## config.mk

```make
export PLATFORM = asap7
export DESIGN_NAME = random_range_sampler
export DESIGN_NICKNAME = d
export VERILOG_FILES = /design/src/rtl/random_range_sampler.sv
export SDC_FILE = /design/constraint.sdc
export NUM_CORES = 1
export LEC_CHECK = 0
export BUFFER_PORTS_ARGS = -buffer_cell BUFx2_ASAP7_75t_R
export CAP_MARGIN = 25
export CORE_MARGIN = 2
export CORE_UTILIZATION = 31
export CORNER = BC
export DETAILED_ROUTE_END_ITERATION = 6
export PLACE_DENSITY = 0.58
export SYNTH_ARGS = -nofsm -noshare
export SYNTH_HDL_FRONTEND = slang
export SYNTH_SLANG_ARGS = --single-unit
```

## constraint.sdc

```tcl
# times in ps, capacitances in fF
create_clock -name clk -period 920 [get_ports clk]
set_clock_uncertainty 20 [all_clocks]
set_input_delay 138 -clock clk [delete_from_list [all_inputs] [get_ports clk]]
set_output_delay 138 -clock clk [all_outputs]
set_load 1 [all_outputs]
```

## src/rtl/random_range_sampler.sv

```systemverilog
// rtl/random_range_sampler.sv - uniform sampler over [0, limit) by mask-and-reject on a raw random word
//
// Purpose:
//   Draws raw words from an external random generator. Each word is masked
//   down to the smallest power-of-two range that covers the limit. Words that
//   still land at or above the limit are rejected. Accepted samples go into a
//   small FIFO, and the consumer drains it with a valid/ready handshake.
//
// Ports:
//   clk          clock, rising edge
//   rst          asynchronous active-high reset
//   random_in    raw random word (combinational from the generator state)
//   rng_ce       generator clock-enable; high = random_in consumed this edge
//   limit        exclusive upper bound of the sample range
//   limit_load   one-cycle strobe that captures limit, flushes the FIFO
//   out_data     head-of-FIFO sample (0 while out_valid is low)
//   out_valid    FIFO non-empty
//   out_ready    consumer accepts the head sample
//   limit_err    high while the captured limit is 0
//   reject_count saturating count of rejected candidates (only with
//                RANDOM_RANGE_SAMPLER_STATS_EN defined)
//
// Optional feature macro: RANDOM_RANGE_SAMPLER_STATS_EN

module random_range_sampler #(
  parameter int Width = 32,
  parameter int Depth = 4
) (
  input  logic             clk,
  input  logic             rst,
  input  logic [Width-1:0] random_in,
  output logic             rng_ce,
  input  logic [Width-1:0] limit,
  input  logic             limit_load,
  output logic [Width-1:0] out_data,
  output logic             out_valid,
  input  logic             out_ready,
  output logic             limit_err
`ifdef RANDOM_RANGE_SAMPLER_STATS_EN
  ,
  output logic [15:0]      reject_count
`endif
);

  localparam int PtrW = $clog2(Depth);
  localparam int CntW = $clog2(Depth) + 1;

  typedef enum logic [1:0] {
    S_IDLE  = 2'd0,
    S_SETUP = 2'd1,
    S_RUN   = 2'd2
  } state_e;

  state_e state_q, state_d;

  logic [Width-1:0] limit_q;
  logic [Width-1:0] mask_q;
  logic             limit_err_q;

  logic [Width-1:0] mem [Depth];
  logic [PtrW-1:0]  wr_ptr_q;
  logic [PtrW-1:0]  rd_ptr_q;
  logic [CntW-1:0]  count_q, count_d;

  logic             fifo_full;
  logic             pop;
  logic             push;
  logic             reject;
  logic [Width-1:0] candidate;
  logic             cand_in_range;

  // Smallest 2^k-1 covering lim-1: smear the highest set bit of lim-1 down
  // through all lower positions. Gives 0 for lim=1 and all-ones once
  // lim-1 has its top bit set.
  function automatic logic [Width-1:0] range_mask(input logic [Width-1:0] lim);
    logic [Width-1:0] m;
    m = lim - Width'(1);
    for (int s = 1; s < Width; s = s * 2) begin
      m = m | (m >> s);
    end
    return m;
  endfunction

  // ------------------------------------------------------------------
  // Handshake and candidate qualification
  // ------------------------------------------------------------------
  assign fifo_full     = (count_q == CntW'(Depth));
  assign out_valid     = (count_q != '0);
  assign pop           = out_valid && out_ready;
  assign candidate     = random_in & mask_q;
  assign cand_in_range = (candidate < limit_q);
  assign push          = rng_ce && cand_in_range;
  assign reject        = rng_ce && !cand_in_range;

  assign out_data  = out_valid ? mem[rd_ptr_q] : '0;
  assign limit_err = limit_err_q;

  // ------------------------------------------------------------------
  // FSM: state register
  // ------------------------------------------------------------------
  always_ff @(posedge clk or posedge rst) begin
    if (rst) begin
      state_q <= S_IDLE;
    end else begin
      state_q <= state_d;
    end
  end

  // ------------------------------------------------------------------
  // FSM: next state and generator enable
  // ------------------------------------------------------------------
  always_comb begin
    state_d = state_q;
    rng_ce  = 1'b0;
    case (state_q)
      S_IDLE: begin
        state_d = S_IDLE;
      end
      S_SETUP: begin
        state_d = S_RUN;
      end
      S_RUN: begin
        // A pop frees a slot at this edge, so a full FIFO can still draw.
        rng_ce = !fifo_full || pop;
      end
      default: begin
        state_d = S_IDLE;
      end
    endcase
    // A new limit overrides everything. Any word presented this cycle was
    // drawn under the old range, so it is left unconsumed.
    if (limit_load) begin
      rng_ce  = 1'b0;
      state_d = (limit == '0) ? S_IDLE : S_SETUP;
    end
  end

  // ------------------------------------------------------------------
  // Limit / mask / error registers
  // ------------------------------------------------------------------
  always_ff @(posedge clk or posedge rst) begin
    if (rst) begin
      limit_q     <= '0;
      mask_q      <= '0;
      limit_err_q <= 1'b0;
    end else if (limit_load) begin
      limit_q     <= limit;
      limit_err_q <= (limit == '0);
    end else if (state_q == S_SETUP) begin
      mask_q <= range_mask(limit_q);
    end
  end

  // ------------------------------------------------------------------
  // FIFO pointers and occupancy
  // ------------------------------------------------------------------
  always_comb begin
    count_d = count_q;
    case ({push, pop})
      2'b10:   count_d = count_q + CntW'(1);
      2'b01:   count_d = count_q - CntW'(1);
      default: count_d = count_q;
    endcase
  end

  always_ff @(posedge clk or posedge rst) begin
    if (rst) begin
      wr_ptr_q <= '0;
      rd_ptr_q <= '0;
      count_q  <= '0;
    end else if (limit_load) begin
      wr_ptr_q <= '0;
      rd_ptr_q <= '0;
      count_q  <= '0;
    end else begin
      if (push) begin
        wr_ptr_q <= wr_ptr_q + PtrW'(1);
      end
      if (pop) begin
        rd_ptr_q <= rd_ptr_q + PtrW'(1);
      end
      count_q <= count_d;
    end
  end

  // Storage is not reset. Entries are only visible through out_data while
  // the occupancy count says they are live.
  always_ff @(posedge clk) begin
    if (push) begin
      mem[wr_ptr_q] <= candidate;
    end
  end

`ifdef RANDOM_RANGE_SAMPLER_STATS_EN
  // ------------------------------------------------------------------
  // Rejection statistics
  // ------------------------------------------------------------------
  logic [15:0] reject_count_q;

  always_ff @(posedge clk or posedge rst) begin
    if (rst) begin
      reject_count_q <= '0;
    end else if (limit_load) begin
      reject_count_q <= '0;
    end else if (reject && (reject_count_q != 16'hFFFF)) begin
      reject_count_q <= reject_count_q + 16'd1;
    end
  end

  assign reject_count = reject_count_q;
`endif

endmodule

```

# --- Word level (Yosys, flattened, before mapping) ---
# Memories as Yosys holds them, arrays and structs flattened.
# Index checks and enable logic that the tools add are counted.
totals:
  out_inout_bits: 35
  elab_cells: 51
  inputBits: 68
  mem_count: 1
  register_bits: 74
  ram_bits: 128
classes:
  order_cmp: 1
  n_addsub: 5
  mux: 14
  eq_ne: 6
  bitwise: 7
  reduce_logical: 10
mem_list:
  columns: ["name", "depth", "word_bits", "read_ports", "rd_ports_with_merged_regs", "wr", "line", "text"]
  rows:
  - ["mem", 4, 32, 1, 0, 1, "60", "logic [Width-1:0] mem [Depth];"]
ops:
  columns: ["operator", "n"]
  rows:
  - ["32-bit bitwise AND", 1]
  - ["32-bit zero test", 1]
  - ["32-bit less-than comparator", 1]
  - ["32-bit 2-to-1 mux", 1]
  - ["32-bit by 16-bit OR with 32-bit output", 1]
  - ["32-bit by 24-bit OR with 32-bit output", 1]
  - ["32-bit by 28-bit OR with 32-bit output", 1]
  - ["32-bit by 30-bit OR with 32-bit output", 1]
  - ["32-bit by 31-bit OR with 32-bit output", 1]
  - ["32-bit by 1-bit subtractor with 32-bit output, second input constant", 1]
  - ["2-bit 2-to-1 mux", 5]
  - ["3-bit case mux with 2 select lines", 1]
  - ["3-bit nonzero test", 2]
  - ["1-bit 2-to-1 mux", 5]
  - ["2-bit by 1-bit adder with 2-bit output, second input constant", 2]
  - ["2-bit by 1-bit equality test with 1-bit output, second input constant", 2]
  - ["2-bit equality test, second input constant", 2]
  - ["2-bit case mux with 2 select lines", 1]
  - ["2-bit nonzero test", 2]
  - ["3-bit by 1-bit adder with 3-bit output, second input constant", 1]
  - ["3-bit equality test, second input constant", 1]
  - ["3-bit 2-to-1 mux", 1]
  - ["3-bit by 1-bit subtractor with 3-bit output, second input constant", 1]
  - ["1-bit logical AND", 2]
  - ["5 further kinds", 5]

# --- Longest topological paths before layout ---
# Gate-level depths: netlist of run 1.
depth:
  word_depth: 9
  mapped_depth: 13
  ltp_nobuf: 9

# --- Worst setup path before layout of run 1 ---
# OpenSTA, ideal clock, no wires.
synth_timing:
  path_type: "input to register"
  from: "input port random_in[17]"
  to: "memory mem[0][15]"
  arrival_time_ps: 375.7
  cell_stages: 11
  setup_slack_ps: 509.2
  path_buffers: 3
  setup_time_ps: 15.1
  t_required_ps: 884.9
  path_cell_list: "AO33x2 -> OA211x2 -> AO221x1 -> AND5x1 -> OR4x1 -> BUFx3 -> OR4x1 -> BUFx2 -> BUFx3 -> NAND2x1 -> OA21x2"
synth_between:
  elab_chain_cells: 5
synth_lines:
  columns: ["item", "line", "text"]
  rows:
  - ["from (decl)", "31", "input logic [Width-1:0] random_in,"]
  - ["32-bit bitwise AND", "90", "assign candidate = random_in & mask_q;"]
  - ["32-bit less-than comparator", "91", "assign cand_in_range = (candidate < limit_q);"]
  - ["1-bit logical AND", "92", "assign push = rng_ce && cand_in_range;"]
  - ["1-bit 2-to-1 mux", "189", "if (push) begin"]
  - ["1-bit 2-to-1 mux (not written as such)", "190", "mem[wr_ptr_q] <= candidate;"]
  - ["to (decl)", "60", null]
# No other way between the ends.

# --- Final worst setup path of run 1 ---
layout_timing:
  from: "register rd_ptr_q[0]"
  to: "output port out_data[28]"
layout_between:
  elab_chain_cells: 2
layout_lines:
  columns: ["item", "line", "text"]
  rows:
  - ["from (decl)", "62", "logic [PtrW-1:0] rd_ptr_q;"]
  - ["from (signal assigned)", "180", "rd_ptr_q <= rd_ptr_q + PtrW'(1);"]
  - ["memory 4 x 32 bit", null, null]
  - ["32-bit 2-to-1 mux", "95", "assign out_data = out_valid ? mem[rd_ptr_q] : '0;"]
  - ["to (decl)", "35", "output logic [Width-1:0] out_data,"]
# No other way between the ends.

==> out/metrics.yaml, run 1 <==
run_status:
  status: "finished clean"
cells_and_area:
  layout_commonest_cell: "NAND2x1"
  area_delta_synth_final_pct: 7.97
  n_antenna_cell: 0
  final_cell_mix: "NAND2x1, OA21x2, DFFHQNx1"
  seq_area_um2: 65.4
  multi_input_area_um2: 86.1
  layout-drive-gt1-share: 0.350
  fillers: 2546
  nets: 1419
  fin_area_um2: 179
placed_design:
  dpl.hpwl_mm: 2.72
  post-place-ws_ps: 422
  io_buffers: 102
  placed_area_um2: 174
  place.gp.congestion: 0.558
synthesis:
  synth_cell_type_count: 43
  seq_area_frac_synth: 0.394
  synth-seq-cells: 202
  syn_avg_cell_area_um2: 0.132
  syn_inst: 1257
  yosys_warnings: 1
  ys_async_sr_fraction: 0.366
  ys.flop_type: "DFFHQNx1"
  synth_area_um2: 166
global_route:
  grt_pass1_wl_mm: 5.87
  grt_max_degree: 129
  overflow: 0
  grt_usage: 0.0618
  grt_pass1_vias: 10300
route:
  ant_nets: 0
  drt-total-wl_mm: 3.86
  vias: 11500
  vias_per_cell: 7.55
  avgRoutedWirePerCell_um: 2.53
  remaining_drc_errors: 0
  drt_pass1_iterations: 4
  drtIter0Drc: 257
clocking:
  clkSinkCount: 202
  h-tree-depth: 1
  cts_setup_buffers: 0
  tritoncts: "built"
  cts_resized: 0
  cts-buffers-inserted: 13
  clock_latency_ps: 61
  root_buffer: "BUFx8"
  cts.clk_slew.worst_paths_ps: 14
  cts.path.max_buffers: 3
  cts_hold_buf: 0
worst_setup_path:
  cp.required_ps: 762
  path_class: "flop to primary output"
  arrival_ps: 393
  critPathMaxStageDelay_ps: 112
  cp_cell_sequence: "INVx1 -> OA211x2 -> OA21x2 -> BUFx2"
  cp-start-kind: "flop"
  end_kind: "primary output"
  worst_path_max_delay_cell: "DFFASRHQNx1"
  ff2ff_path_depth: 8
  critPathMaxFanout: 35
floorplan:
  rows: 85
  die_h_um: 27.1
  die_x_um: 27.1
  dieArea_um2: 736
  start_util: 0.313
  coreArea_um2: 529
  ioPinCount: 103
sta:
  setup_viol: 0
  max_slew_margin: 0.235
  slew_violations: 0
  setup-tns-final_ps: 0
  fin_crit_ps: 551
  fmax_ghz: 1.81
  final_hold_viol_count: 0
  finalWorstSetupSlack_ps: 369
  rsz0062_at_grt: "no"
  tightest_slew_ps: 245
  whs_ps: 18.6
  post-route-period-util: 0.599
worst_hold_path:
  hold_depth: 1
  hold_path.class: "flop to flop"
run:
  drv_cap: 0
pwr:
  vdd_ir_drop_max_mv: 1.68
  power.total_uw: 871
  p_leak_uw: 0.111
  powerDensity_mw_per_mm2: 4870
## area by class of cell
class | instances | share of cell area
multi-input cells | 825 | 0.481
flip-flops and latches | 202 | 0.365
repair buffers | 112 | 0.0530
inverters | 123 | 0.0302
well taps | 170 | 0.0277
clock buffers | 16 | 0.0232
tie cells | 74 | 0.0181
clock inverters | 4 | 0.00155
## cells in the mapped netlist (3+ instances only)
library cell  number  area (µm²)
BUFx3             13        1.14
AOI22x1           11        1.60
AND3x1            49        4.29
AOI21x1           22        2.57
OR4x1             13        1.33
AND4x1            78        7.96
DFFASRHQNx1       74        28.1
XNOR2x2           19        3.05
AND4x2             9        1.05
OAI21x1            5       0.583
INVx1            123        5.38
MAJx2              6       0.787
AO21x1            84        7.35
NAND3x1            7        1.12
AO33x2             3       0.437
OR3x1             10       0.875
BUFx2             79        5.76
DFFHQNx1         128        37.3
OA211x2           74        8.63
NOR2x1             7       0.612
OR5x1              5       0.583
OA21x2           141        14.4
XOR2x2            20        3.21
AND2x2            50        4.37
AND3x2             5       0.510
BUFx6f            11        1.60
AO32x1             5       0.583
AND5x1             8       0.933
NAND2x1          175        15.3
AND5x2             5        1.46
## kinds of logic after synthesis
| group | Yosys count | synth area share |
|---|---|---|
| other cells | 1 | 0.000264 |
| flops | 202 | 0.394 |
| fa+ha+maj | 6 | 0.00475 |
| buf+inv | 229 | 0.0862 |
| compound gates | 355 | 0.229 |
| xor+xnor | 41 | 0.0398 |
| simple gates | 423 | 0.246 |
## path summary, 6_finish.rpt
path / endpoint / from / slack, ps
max: out_data[28] / rd_ptr_q[0] / 369
min: mask_q[24] / mask_q[24] / 19
max reg2reg: mem[1][4] / limit_q[16] / 479
min reg2reg: mask_q[24] / mask_q[24] / 19
max in group asynchronous: count_q[0] / rst / 752
min in group asynchronous: limit_err / rst / 71
## sequential cells by signal, summed over array words and instances, names as in the netlist
signal     cells
count_q        3
state_q        2
rd_ptr_q       2
limit_err      1
mask_q        32
wr_ptr_q       2
mem          128
limit_q       32
## metal layers
layer | wire (µm) | GRT usage | vias up
M2 | 1630 | 0.148 | 6523
M1 | - | - | 4464
M7 | 0 | 0 | -
M3 | 1820 | 0.122 | 465
M4 | 288 | 0.0180 | 73
M6 | 0 | 0 | 0
M5 | 129 | 0.0126 | 0
## critical path, delay by kind of cell (launching register included)
kind | cells | cell delay (ps)
AO/OA/AOI/OAI | 2 | 85
buffers and inverters | 2 | 119
flip-flops | 1 | 112
## where the power goes
group	switching (µW)	leakage (µW)	total, µW	internal, µW
logic	84.8	0.0781	215	130
registers	42.0	0.0291	410	368
clock network	119	0.00426	246	127
## stage by stage
stage | utilization | instances
6_report | 0.338 | 1526
5_1_grt | 0.338 | 1526
4_1_cts | 0.336 | 1523
3_5_place_dp | 0.328 | 1503
3_3_place_gp | 0.327 | 1501
2_1_floorplan | - | 1330
Power figures use the tool's default switching activity.
==> inputs of run 2 (changes only) <==
PLACE_DENSITY = 0.6   (was 0.58)
clock period = 480 ps   (was 920 ps; I/O delays follow)
==> out/metrics.yaml, run 2 (synthesized netlist as in run 1, its figures left out) <==
placed_design:
  place.gp.congestion: 0.572
  io_buffers: 102
  dpl.hpwl_mm: 2.83
  post-place-ws_ps: 85.5
worst_hold_path:
  hold_path.class: "input pin to flop"
clocking:
  clock_latency_ps: 62
  cts-buffers-inserted: 13
  root_buffer: "BUFx8"
  clkSinkCount: 202
  cts.clk_slew.worst_paths_ps: 17
  cts_resized: 0
  cts.path.max_buffers: 3
  tritoncts: "built"
  cts_setup_buffers: 0
  cts_hold_buf: 1
  h-tree-depth: 1
global_route:
  grt_max_degree: 129
  grt_pass1_wl_mm: 5.93
  grt_usage: 0.0622
  overflow: 0
  grt_pass1_vias: 10400
worst_setup_path:
  cp-start-kind: "flop"
  path_class: "flop to primary output"
  ff2ff_path_depth: 9
  worstSetupPathDepth: 5
  worst_path_max_delay_cell: "DFFASRHQNx1"
  crit_start: "rd_ptr_q[1]"
  cp_cell_sequence: "BUFx6f -> NAND2x1 -> OA211x2 -> OA21x2 -> BUFx2"
  cp.required_ps: 388
  path_delay_family: "flip-flops"
  critPathMaxStageDelay_ps: 51
  r2r-start: "limit_q[1]"
  reg2reg_to: "mask_q[1]"
  arrival_ps: 331
  reg2reg_setup_slack_ps: 101
  end_kind: "primary output"
  endpoint: "out_data[31]"
  critPathMaxFanout: 128
  critPathBufInv: 2
floorplan:
  rows: 85
  coreArea_um2: 529
  ioPinCount: 103
  start_util: 0.313
  dieArea_um2: 736
  die_h_um: 27.1
  die_x_um: 27.1
sta:
  rsz0062_at_grt: "no"
  setup_viol: 0
  post-route-period-util: 0.881
  finalWorstSetupSlack_ps: 57.3
  fmax_ghz: 2.37
  setup-tns-final_ps: 0
  max_slew_margin: 0.0966
  fin_crit_ps: 423
  slew_violations: 0
  final_hold_viol_count: 0
  tightest_slew_ps: 289
cells_and_area:
  layout_commonest_cell: "NAND2x1"
  fillers: 2462
  largest_register: "mem"
  layout-drive-gt1-share: 0.356
  seq_area_um2: 65.4
  n_antenna_cell: 0
  area_delta_synth_final_pct: 8.23
  multi_input_area_um2: 86.1
  reg_top3: "mem: 128 flops, limit_q: 32 flops, mask_q: 32 flops"
  nets: 1429
  final_cell_mix: "NAND2x1, OA21x2, DFFHQNx1"
  largest_reg_flops: 128
route:
  vias_per_cell: 7.71
  wl_m4_um: 309
  wl_m3_mm: 1.89
  vias: 11900
  topRoutingLayerUsed: "M5"
  remaining_drc_errors: 0
  avgRoutedWirePerCell_um: 2.57
  ant_nets: 0
  drtIter0Drc: 263
  drt_pass1_iterations: 4
  drt-total-wl_mm: 3.95
  wl_m2_mm: 1.64
run_status:
  status: "finished clean"
pwr:
  vdd_ir_drop_max_mv: 2.82
  powerDensity_mw_per_mm2: 9360
  p_leak_uw: 0.112
run:
  drv_cap: 0
run 2: worst min path at each step:
stage / cells after the start / end / start
3_5_place_dp: 1 / mask_q[9] / mask_q[9]
2_1_floorplan: 1 / mask_q[1] / mask_q[1]
4_1_cts: 2 / limit_q[9] / limit[9]
3_3_place_gp: 1 / mask_q[9] / mask_q[9]
5_1_grt: 2 / limit_q[9] / limit[9]
6_report: 2 / limit_q[27] / limit[27]
run 2: routing by layer:
layer  vias to the layer above  global-route usage
M7                           -                   0
M6                           0                   0
M1                        4485                   -
M2                        6753               0.148
M3                         529               0.125
M5                           0              0.0115
M4                          90              0.0172
run 2: power by group:
part / leakage (µW) / internal (µW) / switching, µW / total [µW]
clock: 0.00437 / 244 / 237 / 481
sequential: 0.0291 / 705 / 78.2 / 783
combinational: 0.0784 / 247 / 168 / 415
run 2: final cells by class:
type                            count  area share
Tap cell                          170      0.0276
Inverter                          123      0.0302
Clock inverter                      4     0.00228
Clock buffer                       17      0.0232
Tie cell                           74      0.0180
Sequential cell                   202       0.364
Multi-Input combinational cell    825       0.480
Timing Repair Buffer              122      0.0544
run 2: through the flow:
stage	area [µm²]	total power, µW	hold WS (ps)	utilization	std cells
2_1_floorplan	169	1150	17.2	-	1330
3_3_place_gp	174	1210	18.4	0.329	1513
3_5_place_dp	175	1220	18.6	0.330	1515
4_1_cts	179	1690	0.0215	0.339	1537
5_1_grt	179	1730	0.567	0.339	1537
6_report	179	1680	3.08	0.339	1537
==> inputs of run 3 (changes only) <==
CELL_PAD_IN_SITES_DETAIL_PLACEMENT = 1   (was unset)
CELL_PAD_IN_SITES_GLOBAL_PLACEMENT = 1   (was unset)
PLACE_DENSITY = 0.69   (was 0.6)
==> out/metrics.yaml, run 3 (synthesized netlist as in run 1, its figures left out) <==
run_status:
  status: "complete, but fails checks"
  violations: "slew limit, setup timing"
cells_and_area:
  nets: 1431
  multi_input_area_um2: 86.1
  n_antenna_cell: 0
  fillers: 2966
  largest_register: "mem"
  final_util: 0.341
  layout_commonest_cell: "NAND2x1"
  layout-drive-gt1-share: 0.356
  reg_top3: "mem: 128 flops, limit_q: 32 flops, mask_q: 32 flops"
  seq_area_um2: 65.4
  final_cells: 1539
  fin_area_um2: 180
  area_delta_synth_final_pct: 8.81
  final_cell_mix: "NAND2x1, OA21x2, DFFHQNx1"
  largest_reg_flops: 128
sta:
  finalWorstSetupSlack_ps: -17.0
  rsz0062_at_grt: "no"
  setup_viol: 10
  post-route-period-util: 1.04
  setup-tns-final_ps: -121
  fin_crit_ps: 497
  fmax_ghz: 2.01
  tightest_slew_ps: 474
  slew_violations: 88
  whs_ps: 1.26
  max_slew_margin: -0.483
  final_hold_viol_count: 0
clocking:
  cts.clk_slew.worst_paths_ps: 18
  root_buffer: "BUFx8"
  cts.path.max_buffers: 3
  cts_resized: 0
  clkSinkCount: 202
  clock_latency_ps: 64
  tritoncts: "built"
  cts_setup_buffers: 0
  cts-buffers-inserted: 13
  h-tree-depth: 1
pwr:
  p_clk_frac: 0.288
  pwr-share-seq: 0.464
  combPwrFrac: 0.247
  powerDensity_mw_per_mm2: 9350
  netSwitchingPower_uw: 490
  vdd_ir_drop_max_mv: 3.03
  p_sw_frac: 0.290
  p_leak_uw: 0.113
  internal_power_uw: 1200
run:
  drv_cap: 0
worst_setup_path:
  end_kind: "primary output"
  arrival_ps: 405
  worst_path_max_delay_cell: "NAND2x1"
  path_delay_family: "simple AND/OR/NAND/NOR gates"
  critPathMaxFanout: 128
  critPathMaxStageDelay_ps: 59
  ff2ff_path_depth: 10
  critPathBufInv: 2
  cp-start-kind: "flop"
  path_class: "flop to primary output"
  reg2reg_to: "mem[1][4]"
  reg2reg_setup_slack_ps: 82
  cp_cell_sequence: "BUFx6f -> NAND2x1 -> OA211x2 -> OA21x2 -> BUFx2"
  cp.required_ps: 388
  r2r-start: "limit_q[23]"
worst_hold_path:
  hold_end: "limit_q[29]"
  hold_path.class: "input pin to flop"
  min_from: "limit[29]"
  hold_depth: 2
global_route:
  grt_max_degree: 129
  grt_usage: 0.0641
  grt_pass1_vias: 10900
  grt_pass1_wl_mm: 6.11
  overflow: 0
placed_design:
  place_inst: 1516
  place.gp.congestion: 0.566
  io_buffers: 102
  dpl.hpwl_mm: 2.93
  placed_area_um2: 175
route:
  remaining_drc_errors: 0
  drtIter0Drc: 202
  vias_per_cell: 7.52
  vias: 11600
  avgRoutedWirePerCell_um: 2.61
  ant_nets: 0
  drt_pass1_iterations: 4
  drt-total-wl_mm: 4.01
floorplan:
  die_h_um: 27.1
  rows: 85
  ioPinCount: 103
  dieArea_um2: 736
  die_x_um: 27.1
  coreArea_um2: 529
  start_util: 0.313
## run 3: changes by cell type in the layout (fill, tap and decap cells not counted), sizes merged
cell / previous run / this run
BUF: 139 / 140
CKINVDC: 0 / 2
INV: 127 / 126
## run 3: area by class of cell
cell class,count,share of cell area
clock buffers,16,0.0227
clock inverters,5,0.00517
inverters,123,0.0300
multi-input cells,825,0.477
flip-flops and latches,202,0.362
well taps,170,0.0275
tie cells,74,0.0179
repair buffers,124,0.0570
## run 3: how the worst max path moves through the flow
stage / cells after the start / start / endpoint
floorplan: 11 / random_in[17] / mem[0][15]
global placement: 10 / random_in[17] / mem[1][1]
detailed placement: 10 / random_in[17] / mem[1][3]
CTS: 10 / limit_q[23] / mem[1][4]
global route: 5 / rd_ptr_q[1] / out_data[27]
finish: 5 / rd_ptr_q[1] / out_data[28]
## run 3: metrics by stage
stage | total power, µW | setup slack (ps)
finish | 1690 | -17.0
global route | 1740 | 77.1
CTS | 1700 | 90.9
detailed placement | 1220 | 73.6
global placement | 1210 | 75.9
floorplan | 1150 | 135
## run 3: power groups by stage
stage | combinational, µW | clock (µW) | sequential (µW)
after floorplan | 376 | 0 | 779
after global placement | 412 | 0 | 801
after detailed placement | 418 | 0 | 801
after CTS | 419 | 493 | 784
after global routing | 439 | 510 | 787
final | 417 | 486 | 783
## run 3: routing by layer
| layer | global-route usage | routed length (µm) | vias to the layer above |
|---|---|---|---|
| M2 | 0.153 | 1730 | 6572 |
| M1 | - | - | 4490 |
| M4 | 0.0206 | 302 | 80 |
| M7 | 0 | 0 | - |
| M6 | 0 | 0 | 0 |
| M5 | 0.0139 | 124 | 0 |
| M3 | 0.124 | 1860 | 432 |
## run 3: repair_timing
action                                  CTS  global route
endpoints found under the setup margin    0             0
hold buffers                              1             0
hold endpoints to repair                  1             0
